[src/rtl/avalon_msg_truncator_pkg.sv]
// avalon_msg_truncator_pkg: shared FSM state type, default message bound and width helper
package avalon_msg_truncator_pkg;
  typedef enum logic [1:0] {IDLE, PASS, DROP} state_t;
  localparam int MAX_MSG_WORDS_DEF = 16;
  function automatic int empty_w(input int bytes);
    return bytes > 1 ? $clog2(bytes) : 1;
  endfunction
endpackage

[src/rtl/avalon_st_if.sv]
// avalon_st_if: Avalon-ST packet stream with sop/eop/empty framing
interface avalon_st_if import avalon_msg_truncator_pkg::*; #(parameter int DATA_WIDTH_IN_BYTES = 8);
  logic [8*DATA_WIDTH_IN_BYTES-1:0] data;
  logic sop, eop, valid, ready;
  logic [empty_w(DATA_WIDTH_IN_BYTES)-1:0] empty;
  modport master(output data, sop, eop, empty, valid, input ready);
  modport slave(input data, sop, eop, empty, valid, output ready);
endinterface

[src/rtl/avalon_msg_truncator.sv]
// avalon_msg_truncator: bounds each message to MAX_MSG_WORDS beats, drops strays and overflow
module avalon_msg_truncator import avalon_msg_truncator_pkg::*; #(
  parameter int DATA_WIDTH_IN_BYTES = 8,
  parameter int MAX_MSG_WORDS = MAX_MSG_WORDS_DEF
) (
  input  logic       clk,
  input  logic       rst,
  avalon_st_if.slave  in_msg,
  avalon_st_if.master out_msg,
  output logic       truncated_error,
  output logic       stray_word_error,
  output logic       msg_done,
  output logic [7:0] msg_words
);
  state_t st;
  logic [7:0] cnt, cnt1, words_q;
  logic acc, fwd, cut;
  // DROP swallows beats regardless of the output stage so a stalled sink cannot block discard
  assign in_msg.ready = st == DROP || !out_msg.valid || out_msg.ready;
  assign acc = in_msg.valid && in_msg.ready;
  assign cnt1 = cnt + 8'd1;
  assign cut = st == PASS && !in_msg.eop && cnt1 == 8'(MAX_MSG_WORDS);
  assign fwd = acc && (st == PASS || (st == IDLE && in_msg.sop));
  assign truncated_error = !rst && acc && cut;
  assign stray_word_error = !rst && acc && st == IDLE && !in_msg.sop;
  assign msg_done = !rst && fwd && (in_msg.eop || cut);
  assign msg_words = rst ? '0 : msg_done ? (st == IDLE ? 8'd1 : cnt1) : words_q;
  // message framing FSM and beat counter
  always_ff @(posedge clk or posedge rst) begin
    if (rst) begin
      st <= IDLE;
      cnt <= '0;
      words_q <= '0;
    end else begin
      if (msg_done) words_q <= msg_words;
      if (acc) begin
        st <= st == IDLE ? (in_msg.sop && !in_msg.eop ? PASS : IDLE)
            : st == PASS ? (in_msg.eop ? IDLE : cut ? DROP : PASS)
            : (in_msg.eop ? IDLE : DROP);
        cnt <= (st == IDLE && in_msg.sop && !in_msg.eop) ? 8'd1
             : (st == PASS && !in_msg.eop && !cut) ? cnt1 : 8'd0;
      end
    end
  end
  // single output register; a cut beat is closed with eop and a full last word
  always_ff @(posedge clk or posedge rst) begin
    if (rst) begin
      out_msg.valid <= 1'b0;
      out_msg.sop <= 1'b0;
      out_msg.eop <= 1'b0;
      out_msg.data <= '0;
      out_msg.empty <= '0;
    end else if (fwd) begin
      out_msg.valid <= 1'b1;
      out_msg.sop <= st == IDLE;
      out_msg.eop <= in_msg.eop || cut;
      out_msg.data <= in_msg.data[8*DATA_WIDTH_IN_BYTES-1:0];
      out_msg.empty <= cut ? '0 : in_msg.empty;
    end else if (out_msg.ready) begin
      out_msg.valid <= 1'b0;
    end
  end
endmodule
[src/flat_wrapper.sv]
// flat-port wrapper written by rule: the top's interface ports become plain ports
module avalon_msg_truncator_flat import avalon_msg_truncator_pkg::*;
#(
  parameter int DATA_WIDTH_IN_BYTES = 8,
  parameter int MAX_MSG_WORDS = MAX_MSG_WORDS_DEF
)
  (clk, rst, truncated_error, stray_word_error, msg_done, msg_words, in_msg_data, in_msg_sop, in_msg_eop, in_msg_empty, in_msg_valid, in_msg_ready, out_msg_data, out_msg_sop, out_msg_eop, out_msg_empty, out_msg_valid, out_msg_ready);
  avalon_st_if #(.DATA_WIDTH_IN_BYTES(DATA_WIDTH_IN_BYTES)) in_msg_i ();
  avalon_st_if #(.DATA_WIDTH_IN_BYTES(DATA_WIDTH_IN_BYTES)) out_msg_i ();
  input  logic clk;
  input  logic rst;
  output logic truncated_error;
  output logic stray_word_error;
  output logic msg_done;
  output logic [7:0] msg_words;
  input wire logic [$bits(in_msg_i.data)-1:0] in_msg_data;
  input wire logic [$bits(in_msg_i.sop)-1:0] in_msg_sop;
  input wire logic [$bits(in_msg_i.eop)-1:0] in_msg_eop;
  input wire logic [$bits(in_msg_i.empty)-1:0] in_msg_empty;
  input wire logic [$bits(in_msg_i.valid)-1:0] in_msg_valid;
  output wire logic [$bits(in_msg_i.ready)-1:0] in_msg_ready;
  output wire logic [$bits(out_msg_i.data)-1:0] out_msg_data;
  output wire logic [$bits(out_msg_i.sop)-1:0] out_msg_sop;
  output wire logic [$bits(out_msg_i.eop)-1:0] out_msg_eop;
  output wire logic [$bits(out_msg_i.empty)-1:0] out_msg_empty;
  output wire logic [$bits(out_msg_i.valid)-1:0] out_msg_valid;
  input wire logic [$bits(out_msg_i.ready)-1:0] out_msg_ready;
  assign in_msg_i.data = in_msg_data;
  assign in_msg_i.sop = in_msg_sop;
  assign in_msg_i.eop = in_msg_eop;
  assign in_msg_i.empty = in_msg_empty;
  assign in_msg_i.valid = in_msg_valid;
  assign in_msg_ready = in_msg_i.ready;
  assign out_msg_data = out_msg_i.data;
  assign out_msg_sop = out_msg_i.sop;
  assign out_msg_eop = out_msg_i.eop;
  assign out_msg_empty = out_msg_i.empty;
  assign out_msg_valid = out_msg_i.valid;
  assign out_msg_i.ready = out_msg_ready;
  avalon_msg_truncator #(.DATA_WIDTH_IN_BYTES(DATA_WIDTH_IN_BYTES), .MAX_MSG_WORDS(MAX_MSG_WORDS)) u_core (.clk(clk), .rst(rst), .in_msg(in_msg_i), .out_msg(out_msg_i), .truncated_error(truncated_error), .stray_word_error(stray_word_error), .msg_done(msg_done), .msg_words(msg_words));
endmodule
[config.mk]
export PLATFORM = asap7
export DESIGN_NAME = avalon_msg_truncator_flat
export DESIGN_NICKNAME = d
export VERILOG_FILES = /design/src/rtl/avalon_msg_truncator_pkg.sv /design/src/rtl/avalon_st_if.sv /design/src/rtl/avalon_msg_truncator.sv /design/src/flat_wrapper.sv
export SDC_FILE = /design/constraint.sdc
export NUM_CORES = 1
export LEC_CHECK = 0
export BUFFER_PORTS_ARGS = -buffer_cell BUFx2_ASAP7_75t_R
export CORE_ASPECT_RATIO = 0.6
export CORE_MARGIN = 1
export CORE_UTILIZATION = 35
export CORNER = TC
export CTS_BUF_LIST = BUFx8_ASAP7_75t_R
export DETAILED_ROUTE_END_ITERATION = 6
export GPL_ROUTABILITY_DRIVEN = 0
export PLACE_DENSITY = 0.57
export SYNTH_ARGS = -nofsm -noshare
export SYNTH_HDL_FRONTEND = slang
export SYNTH_SLANG_ARGS = --single-unit
[constraint.sdc]
# times in ps, capacitances in fF
create_clock -name clk -period 690 [get_ports clk]
set_clock_uncertainty 15 [all_clocks]
set_input_delay 138 -clock clk [delete_from_list [all_inputs] [get_ports clk]]
set_output_delay 138 -clock clk [all_outputs]
set_load 5 [all_outputs]
==> metrics.md, run 1 <==
| Metric | Value |
|---|---|
| Post-CTS Hold Buffers | `0` |
| CTS tree | `done` |
| Via count | `4,556` |
| Setup total negative slack | `0 ps` |
| Fillers | `927` |
| I/O pin count | `155` |
| Status | `complete, no violations` |
| Post-Route WL | `1380 um` |
| Die Y | `12.26 um` |
| Hold_ws | `42.91 ps` |
| Simple-gate portion of the synthesized area | `15.85%` |
| Die X | `19.11 um` |
| Pre-CTS WS | `172.1 ps` |
| Critical Path RT | `537 ps` |
| # Post-CTS Setup Buffers | `0` |
| Antenna cells | `0` |
| Area contributors post-synth | `DFFASRHQNx1, OA21x2, NAND2x1, INVx1, AOI21x1` |
| Post-synth top area share | `54.28%` |
| Die area | `234.3 um^2` |
| Synth Warn # | `1` |
| Sw Share | `39.56%` |
| F_max | `1758 MHz` |
| Final WS setup | `121.2 ps` |
| Layout Nets | `729` |
| Post-synthesis compound-gate area fraction | `19.95%` |
| Synth area leader | `DFFASRHQNx1` |
| Final setup viols | `0` |
| Max-slew headroom | `22.77%` |
| Drt wl/cell | `1.878 um` |
| Period minus WS final | `568.8 ps` |
| Final hold vios | `0` |
| Clock Power Share | `19.1%` |
| Critical-path maximum fanout | `9` |
| Vias in the first global route | `4,267` |
| Area Growth Syn to Fin | `29.77%` |
| Worst skew pair latency | `55 ps` |
| Placed insts | `719` |
| Leakage | `53.80 nW` |
| CP bufs+invs | `1` |
| Starting density of the core | `36.05%` |
| WP data arrival | `416 ps` |
| Max cap viols | `0` |
| Crit-path slowest cell | `DFFASRHQNx1` |
| I/O Buffers | `154` |
| Worst-Margin Slew | `247.1 ps` |
| Avg Vias per Cell | `6.199` |
| Drt initial violations | `105` |
| XOR/XNOR share of the synthesized area | `1.305%` |
| H-tree depth | `3` |
| CTS buffer count | `9` |
| Most common flop cell mapped by yosys | `DFFASRHQNx1` |
| RSZ-0062 raised after global routing | `false` |
| Clock Sinks | `88` |
| Post-synthesis adder-cell area fraction | `0%` |
| Mapped Cells | `421` |
| Worst setup EP type | `primary output` |
| Number of gates resized after cts | `0` |
| Core footprint | `170.5 um^2` |
| First-pass GRT wire length | `2159 um` |
| Top-count cell post-synth | `DFFASRHQNx1` |
| Sequential area share after synthesis | `54.28%` |
| Mean Syn Cell Area | `0.1460 um^2` |
| Post-DP HPWL | `1022 um` |
| Placed Area | `77.57 um^2` |
| Peak VDD IR | `0.001435 V` |
| Post-synth ARST share | `100.0%` |
| Synthesized flop and latch total | `88` |
| Total gr overflow | `0` |
| First-pass iteration count of the detailed router | `3` |
| Worst-path clk slew | `18 ps` |
| Area of the mapped netlist | `61.46 um^2` |
| Commonest cells in the netlist | `DFFASRHQNx1, INVx1, NAND2x1, OA21x2, BUFx2` |
| Combinational power share | `41.8%` |
| Clock buffer depth | `2` |
| Final cycle utilization of the critical path | `82.43%` |
| # DRC | `0` |
| All-Layer GR Usage | `7.260%` |
| PD cells | `6999 nW/um^2` |
| ANT nets after route | `0` |
| Sequential cell fraction of total power | `39.2%` |
| Unique cell type count in the Yosys netlist | `32` |
| NetSw | `220.8 uW` |
| Int Pwr | `337.3 uW` |
| Combinational family with the most area after synthesis | `compound AO/OA/AOI/OAI gates` |
| CP cell instances | `OR4x2, OR5x1, OAI21x1, AND4x1, AO21x2, BUFx2` |
| Pwr Total | `558.2 uW` |
| Setup CP Type | `reg2out` |
| Final Max Tran Viols | `0` |
| Max incr delay on CP | `83 ps` |
| Root buf cell | `BUFx8` |
| Largest net degree at the start of global routing | `93` |
| Hold WC Path Type | `reg2reg` |
| Finished Cell Area | `79.75 um^2` |
| Setup crit start kind | `flip-flop` |
| Rows | `37` |
| Final Util | `46.78%` |
| Share of cells above drive strength 1 | `39.79%` |
| Crit path max-delay family | `simple AND/OR/NAND/NOR gates` |
| Non-Filler Instances | `735` |
-- path summary, 6_finish.rpt --
check / startpoint / endpoint / slack, ps / cells after the start
max: u_core.cnt[3] / msg_words[3] / 121 / 6
min: u_core.out_msg.empty[0] / u_core.out_msg.empty[0] / 43 / 1
max reg2reg: u_core.cnt[3] / u_core.words_q[3] / 323 / 5
max in group asynchronous: rst / u_core.out_msg.empty[2] / 449 / 3
min in group asynchronous: rst / u_core.words_q[7] / 94 / 2
min reg2reg: u_core.out_msg.empty[0] / u_core.out_msg.empty[0] / 43 / 1
-- power groups by stage --
stage | logic, mW | clock network, mW | registers, mW
after floorplan | 0.174 | 0 | 0.219
after global placement | 0.233 | 0 | 0.222
after detailed placement | 0.234 | 0 | 0.222
after CTS | 0.235 | 0.110 | 0.219
after global routing | 0.243 | 0.114 | 0.221
final | 0.233 | 0.106 | 0.219
-- final cells by class --
class                   instances  area (um^2)  area share [%]
well taps                      74        2.158           2.706
flip-flops and latches         88        33.36           41.83
clock buffers                  10        1.750           2.194
inverters                      85        3.791           4.753
tie cells                      88        3.849           4.826
clock inverters                 6       0.4374          0.5484
multi-input cells             227        22.80           28.59
repair buffers                157        11.61           14.55
-- cell usage in the layout (no fill, tap or decap), types with 2 or more instances in the layout --
cell type,synthesis,layout
BUFx2,19,154
OAI21x1,8,8
AO21x1,12,12
OR2x2,3,3
AND3x1,2,2
OAI22x1,3,3
TIEHIx1,1,88
INVx4,0,4
AO21x2,4,4
AND2x2,4,4
OR3x1,2,2
NAND2x1,75,75
AO32x1,2,2
BUFx6f,0,2
NOR2x1,6,6
AND4x1,2,2
INVx1,84,85
XNOR2x2,4,4
AOI21x1,12,12
DFFASRHQNx1,88,88
BUFx8,0,10
OR4x1,7,7
OA21x2,70,70
OR5x1,2,2
-- flip-flops by register name, summed over array words and instances (netlist names) --
name	flops
u_core.st	2
u_core.out_msg.eop	1
u_core.out_msg.valid	1
u_core.cnt	8
u_core.words_q	8
u_core.out_msg.sop	1
u_core.out_msg.empty	3
u_core.out_msg.data	64
-- cells by family after synthesis --
group,after synthesis
and+or+nand+nor,107
xor gates and xnor gates,5
AOI/OAI and AO/OA,115
DFF,88
buffers and inverters,105
other,1
-- metal layers --
metal	routed length, um	up-vias	track usage, %
M7	0	-	0
M1	-	1703	-
M4	195	93	5.059
M3	536	292	11.77
M6	0	0	0
M2	581	2468	17.07
M5	67	0	2.403
No activity file was read; power rests on OpenSTA's default activity.
==> inputs of run 2 (changes only) <==
--- a/config.mk
+++ b/config.mk
@@ -5,6 +5,7 @@
 export SDC_FILE = /design/constraint.sdc
 export NUM_CORES = 1
 export LEC_CHECK = 0
+export ABC_AREA = 1
 export BUFFER_PORTS_ARGS = -buffer_cell BUFx2_ASAP7_75t_R
 export CORE_ASPECT_RATIO = 0.6
 export CORE_MARGIN = 1
@@ -13,7 +14,7 @@
 export CTS_BUF_LIST = BUFx8_ASAP7_75t_R
 export DETAILED_ROUTE_END_ITERATION = 6
 export GPL_ROUTABILITY_DRIVEN = 0
-export PLACE_DENSITY = 0.57
+export PLACE_DENSITY = 0.59
 export SYNTH_ARGS = -nofsm -noshare
 export SYNTH_HDL_FRONTEND = slang
 export SYNTH_SLANG_ARGS = --single-unit
==> constraint.sdc (replaced) <==
# times in ps, capacitances in fF
create_clock -name clk -period 480 [get_ports clk]
set_clock_uncertainty 15 [all_clocks]
set_input_delay 96 -clock clk [delete_from_list [all_inputs] [get_ports clk]]
set_output_delay 96 -clock clk [all_outputs]
set_load 5 [all_outputs]
==> metrics.md, run 2 <==
| Metric | Value |
|---|---|
| Status | `complete, no violations` |
| Crit-path slowest cell | `DFFASRHQNx1` |
| # DRC | `0 (unchanged)` |
| Area Growth Syn to Fin | `30.82%` |
| Commonest cells in the netlist | `DFFASRHQNx1, INVx1, NOR2x1, AO21x1, NAND2x1` |
| Reg2Reg Depth | `7 (+2)` |
| First-pass GRT wire length | `2249 um (+4.2%)` |
| PD cells | `8895 nW/um^2 (+27%)` |
| Crit path max-delay family | `simple AND/OR/NAND/NOR gates` |
| Placed Area | `80.04 um^2 (+3.2%)` |
| Drt wl/cell | `1.858 um (-1.0%)` |
| Reg2reg end | `u_core.out_msg.data[50]` |
| CTS tree | `done` |
| Setup crit start kind | `flip-flop` |
| CP cell instances | `NOR3x1, NAND2x1, AOI22x1, AOI21x1, NOR2x2, NAND2x1, NAND2x1, BUFx2` |
| Top Registers | `u_core.out_msg.data x64, u_core.cnt x8, u_core.words_q x8` |
| Max reg flops | `64 (unchanged)` |
| Clock Sinks | `88 (unchanged)` |
| WP data arrival | `364 ps (-52 ps)` |
| Leakage | `55.08 nW (+2.4%)` |
| Final setup viols | `0 (unchanged)` |
| Post-CTS Hold Buffers | `0 (unchanged)` |
| Avg Vias per Cell | `6.104 (-1.5%)` |
| Hold depth | `2 (+1)` |
| Period minus WS final | `474.9 ps` |
| Root buf cell | `BUFx8` |
| Mapped Cells | `458 (+8.8%)` |
| CP dominant cell by count | `NAND2x1` |
| Antenna cells | `0 (unchanged)` |
| Synth Warn # | `1 (unchanged)` |
| Unique cell type count in the Yosys netlist | `27 (-16%)` |
| Critical Path RT | `369 ps (-168 ps)` |
| R2R Setup Slk | `123 ps (-200 ps)` |
| Synth area leader | `DFFASRHQNx1` |
| Placed insts | `761 (+5.8%)` |
| All-Layer GR Usage | `7.334% (+0.075 points)` |
| First-pass iteration count of the detailed router | `2 (-1)` |
| Starting density of the core | `35.82% (-0.23 points)` |
| Most common flop cell mapped by yosys | `DFFASRHQNx1` |
| Hold path startpoint | `in_msg_data[30]` |
| F_max | `2106 MHz` |
| Top-count cell post-synth | `DFFASRHQNx1` |
| RSZ-0062 raised after global routing | `true` |
| Fillers | `950 (+2.5%)` |
| Max-slew headroom | `10.90% (-12 points)` |
| Total gr overflow | `0 (unchanged)` |
| I/O Buffers | `154 (unchanged)` |
| Final Util | `46.86% (+0.078 points)` |
| Final hold vios | `0 (unchanged)` |
| Synthesized flop and latch total | `88 (unchanged)` |
| Max cap viols | `0 (unchanged)` |
| ANT nets after route | `0 (unchanged)` |
| R2r startpoint | `u_core.st[1]` |
| Worst setup EP type | `primary output` |
| Setup CP Type | `reg2out` |
| Layout Nets | `781 (+7.1%)` |
| Peak VDD IR | `0.002380 V (+66%)` |
| Mean Syn Cell Area | `0.1395 um^2 (-4.4%)` |
| WHS Endpoint | `u_core.out_msg.data[30]` |
| Biggest register | `u_core.out_msg.data` |
| Area contributors post-synth | `DFFASRHQNx1, NOR2x1, AO21x1, INVx1, NAND2x1` |
| Hold_ws | `45.19 ps (+2.278 ps)` |
| Die area | `242.4 um^2 (+3.4%)` |
| Vias in the first global route | `4,374 (+2.5%)` |
| Largest net degree at the start of global routing | `79 (-15%)` |
| Drt initial violations | `85 (-19%)` |
| Area of the mapped netlist | `63.90 um^2 (+4.0%)` |
| Post-synth ARST share | `100.0% (unchanged)` |
| Post-Route WL | `1464 um (+6.1%)` |
| Non-Filler Instances | `788 (+7.2%)` |
| Post-synth top area share | `52.20% (-2.1 points)` |
| Most frequent cells in the layout | `BUFx2, DFFASRHQNx1, TIEHIx1` |
| Core footprint | `178.4 um^2 (+4.7%)` |
| Die X | `19.44 um (+1.8%)` |
| I/O pin count | `155 (unchanged)` |
| Rows | `38 (+2.7%)` |
| Hold WC Path Type | `in2reg` |
| FF/Latch Area | `33.36 um^2 (unchanged)` |
| Pwr Total | `743.6 uW (+33%)` |
| Worst-path clk slew | `18 ps (about the same)` |
| Clock buffer depth | `2 (unchanged)` |
| Finished Cell Area | `83.60 um^2 (+4.8%)` |
| Max incr delay on CP | `76 ps (-7 ps)` |
| Critical-path maximum fanout | `8 (-1)` |
| Final cycle utilization of the critical path | `98.93%` |
| Final Max Tran Viols | `0 (unchanged)` |
| Worst-Margin Slew | `285.1 ps (+37.99 ps)` |
| Most common cell after layout, fill and taps aside | `BUFx2` |
| Share of cells above drive strength 1 | `29.63% (-10 points)` |
| Via count | `4,810 (+5.6%)` |
| CP bufs+invs | `1 (unchanged)` |
| Die Y | `12.47 um (+1.6%)` |
| Worst skew pair latency | `55 ps (about the same)` |
| Post-DP HPWL | `1111 um (+8.7%)` |
| Multi-input gate area | `24.96 um^2 (+9.5%)` |
| CTS buffer count | `9 (unchanged)` |
| H-tree depth | `3 (unchanged)` |
| Sequential area share after synthesis | `52.20% (-2.1 points)` |
[run 2: cell count changes after synthesis, moves of 4 or more]
cell / previous run / this run
OR4x1: 7 / 0
NAND2x1: 75 / 38
NOR2x1: 6 / 86
AO22x1: 0 / 4
AO21x2: 4 / 0
OAI21x1: 8 / 22
OA21x2: 70 / 0
AOI21x1: 12 / 5
BUFx2: 19 / 13
AO21x1: 12 / 79
[run 2: worst max-delay path by stage]
stage | end | start | cells after the start
floorplan | msg_words[1] | rst | 7
global placement | msg_words[0] | in_msg_eop | 11
detailed placement | msg_words[0] | in_msg_eop | 11
CTS | msg_words[6] | u_core.cnt[0] | 10
global route | msg_words[5] | u_core.cnt[0] | 10
finish | msg_words[7] | u_core.cnt[2] | 8
[run 2: stage by stage]
| stage | setup WS (ps) | TNS, ps |
|---|---|---|
| after floorplan | 15.97 | 0 |
| after global placement | 42.89 | 0 |
| after detailed placement | 35.98 | 0 |
| after CTS | 0.02803 | 0 |
| after global routing | -10.39 | -55.17 |
| final | 5.130 | 0 |
[run 2: cell families (layout without fill, tap and decap cells)]
group                     after synthesis  in the layout  share of synthesized area (%)
and+or+nand+nor                       144            144                          20.81
AOI/OAI and AO/OA                     112            112                          16.97
buffers and inverters                 109            276                          8.944
DFF                                    88             88                          52.20
xor gates and xnor gates                4              4                          1.004
other                                   1             88                        0.06845
[run 2: final cells by class]
cell class	count	share of cell area [%]
sequential	88	39.90
multi-input combinational	260	29.86
timing repair buffer	172	15.45
inverter	89	4.813
tie	88	4.604
tap	76	2.651
clock buffer	11	2.302
clock inverter	4	0.4186
[run 2: layer usage]
metal  vias up  share of wire, %  global-route usage (%)  routed length, um
M7           -                 0                       0                  0
M6           0                 0                       0                  0
M5           0               4.9                   2.293                 72
M4          80                12                   3.680                172
M3         319                37                   11.03                542
M2        2604                46                   19.52                677
M1        1807                 -                       -                  -
[run 2: where the power goes]
part / switching [mW] / internal (mW)
clock: 0.0769 / 0.0819
sequential: 0.0376 / 0.247
combinational: 0.185 / 0.115
[run 2: repair_timing]
action	4_1_cts	5_1_grt
setup buffers	4	8
setup endpoints to repair	8	8
gates resized for setup	2	3
pin swaps	1	6
==> inputs of run 3 (changes only) <==
--- a/config.mk
+++ b/config.mk
@@ -8,13 +8,12 @@
 export ABC_AREA = 1
 export BUFFER_PORTS_ARGS = -buffer_cell BUFx2_ASAP7_75t_R
 export CORE_ASPECT_RATIO = 0.6
-export CORE_MARGIN = 1
-export CORE_UTILIZATION = 35
+export CORE_UTILIZATION = 49
 export CORNER = TC
 export CTS_BUF_LIST = BUFx8_ASAP7_75t_R
 export DETAILED_ROUTE_END_ITERATION = 6
 export GPL_ROUTABILITY_DRIVEN = 0
-export PLACE_DENSITY = 0.59
+export PLACE_DENSITY = 0.78
 export SYNTH_ARGS = -nofsm -noshare
 export SYNTH_HDL_FRONTEND = slang
 export SYNTH_SLANG_ARGS = --single-unit
==> metrics.md, run 3 (synthesized netlist as in run 2, its figures left out) <==
| Metric | Value |
|---|---|
| Status | `complete, no violations` |
| Sequential cell fraction of total power | `38.7% (+0.4 points)` |
| Root buf cell | `BUFx8` |
| F_max | `2094 MHz (-0.58%)` |
| Worst-Margin Slew | `174.3 ps (-110.9 ps)` |
| Multi-input gate area | `25.37 um^2 (+1.6%)` |
| Int Pwr | `434.7 uW (-2.2%)` |
| Core footprint | `126.9 um^2 (-29%)` |
| I/O pin count | `155 (unchanged)` |
| CTS buffer count | `9 (unchanged)` |
| ANT nets after route | `0 (unchanged)` |
| Setup CP Type | `reg2out` |
| Period minus WS final | `477.6 ps (+2.766 ps)` |
| M4 Routed Length | `227 um (+32%)` |
| WP data arrival | `367 ps (+3 ps)` |
| NetSw | `302.5 uW (+1.1%)` |
| H-tree depth | `3 (unchanged)` |
| First-pass iteration count of the detailed router | `4 (+2)` |
| Share of cells above drive strength 1 | `31.63% (+2.0 points)` |
| Post-DP HPWL | `1045 um (-5.9%)` |
| Combinational power share | `40.9% (+0.6 points)` |
| CTS tree | `done` |
| Setup total negative slack | `0 ps (unchanged)` |
| Critical-path maximum fanout | `8 (unchanged)` |
| Max-slew headroom | `45.54% (+35 points)` |
| I/O Buffers | `154 (unchanged)` |
| Die Y | `10.85 um (-13%)` |
| First-pass GRT wire length | `2155 um (-4.2%)` |
| Top Registers | `u_core.out_msg.data x64, u_core.cnt x8, u_core.words_q x8` |
| RSZ-0062 raised after global routing | `true` |
| Drt initial violations | `97 (+14%)` |
| Worst-path clk slew | `19 ps (about the same)` |
| Avg Vias per Cell | `6.181 (+1.3%)` |
| Sw Share | `41.03% (+0.81 points)` |
| Clock Power Share | `20.4% (-1.0 points)` |
| Final Max Tran Viols | `0 (unchanged)` |
| Rows | `32 (-16%)` |
| Worst setup EP type | `primary output` |
| Vias in the first global route | `4,276 (-2.2%)` |
| Die X | `16.74 um (-14%)` |
| Biggest register | `u_core.out_msg.data` |
| All-Layer GR Usage | `9.087% (+1.8 points)` |
| Clock Sinks | `88 (unchanged)` |
| Pre-CTS WS | `37.25 ps (+1.267 ps)` |
| Fillers | `695 (-27%)` |
| Max reg flops | `64 (unchanged)` |
| PD cells | `8674 nW/um^2 (-2.5%)` |
| Peak VDD IR | `0.002537 V (+6.6%)` |
| M2 WL | `522 um (-23%)` |
| Final setup viols | `0 (unchanged)` |
| Die area | `181.6 um^2 (-25%)` |
| Post-CTS Hold Buffers | `0 (unchanged)` |
| Total gr overflow | `0 (unchanged)` |
| FF/Latch Area | `33.36 um^2 (unchanged)` |
| Largest net degree at the start of global routing | `137 (+73%)` |
| Drt wl/cell | `1.759 um (-5.3%)` |
| Setup crit start kind | `flip-flop` |
| Most frequent cells in the layout | `BUFx2, DFFASRHQNx1, TIEHIx1` |
| WL M3 | `567 um (+4.6%)` |
| Max cap viols | `0 (unchanged)` |
| Via count | `4,871 (+1.3%)` |
| Final cycle utilization of the critical path | `99.51% (+0.58 points)` |
| Worst skew pair latency | `54 ps (about the same)` |
| Hold WC Path Type | `in2reg` |
| Area Growth Syn to Fin | `33.01%` |
| Final WS setup | `2.364 ps (-2.766 ps)` |
| Antenna cells | `0 (unchanged)` |
| Leakage | `58.92 nW (+7.0%)` |
| # DRC | `0 (unchanged)` |
| Layout Nets | `792 (+1.4%)` |
| Clock buffer depth | `2 (unchanged)` |
| Post-Route WL | `1386 um (-5.3%)` |
| Most common cell after layout, fill and taps aside | `BUFx2` |
| Final hold vios | `0 (unchanged)` |
| Starting density of the core | `50.36% (+15 points)` |
| Critical Path RT | `369 ps (about the same)` |
run 3: path summary, 6_finish.rpt:
path / startpoint / endpoint / slack, ps / cells after the start
setup / recovery: u_core.cnt[1] / msg_words[5] / 2 / 10
hold / removal: in_msg_data[28] / u_core.out_msg.data[28] / 45 / 2
setup reg to reg: u_core.st[0] / u_core.out_msg.data[10] / 94 / 7
hold reg to reg: u_core.words_q[0] / u_core.words_q[0] / 52 / 3
max in group asynchronous: rst / u_core.words_q[0] / 297 / 3
min in group asynchronous: rst / u_core.st[1] / 87 / 3
run 3: cell type report:
class,instances,share of cell area [%]
timing repair buffer,183,16.91
sequential,88,39.25
clock inverter,7,0.6861
multi-input combinational,260,29.85
inverter,89,4.734
tap,64,2.196
clock buffer,9,1.852
tie,88,4.528
run 3: layer usage:
layer / part of all wire [%] / vias up / GRT usage [%]
M7: 0 / - / 0
M6: 0 / 0 / 0
M5: 4.9 / 0 / 3.377
M4: 16 / 91 / 4.655
M3: 41 / 395 / 14.32
M2: 38 / 2555 / 23.35
M1: - / 1830 / -
run 3: worst max-delay path, cell delays in order (launching register included):
cell	delay, ps
DFFASRHQNx1	78
NOR2x2	28
NAND2x2	24
INVx3	15
NAND2x2	16
AOI22x1	17
AOI21x1	26
NOR2x2	40
NAND2x2	27
NAND2x1	12
BUFx3	24
run 3: metrics by stage:
| step | util, % | area (um^2) | std cells | power (mW) | hold WS [ps] |
|---|---|---|---|---|---|
| floorplan | - | 67.75 | 545 | 0.5072 | 50.05 |
| global placement | 62.78 | 79.67 | 748 | 0.5837 | 52.33 |
| detailed placement | 62.78 | 79.67 | 748 | 0.5871 | 53.30 |
| CTS | 64.77 | 82.20 | 768 | 0.7392 | 43.55 |
| global route | 66.98 | 85.00 | 788 | 0.7619 | 43.14 |
| finish | 66.98 | 85.00 | 788 | 0.7373 | 45.21 |
run 3: what timing repair did:
action	4_1_cts	5_1_grt
endpoints found under the setup margin	8	8
pin swaps	0	20
setup buffers	4	19
gates resized for setup	1	18
run 3: power by group through the flow:
stage                     clock (mW)  sequential (mW)  combinational (mW)
after floorplan                    0            0.284               0.223
after global placement             0            0.288               0.295
after detailed placement           0            0.290               0.297
after CTS                      0.154            0.285               0.300
after global routing           0.159            0.288               0.315
final                          0.151            0.285               0.302
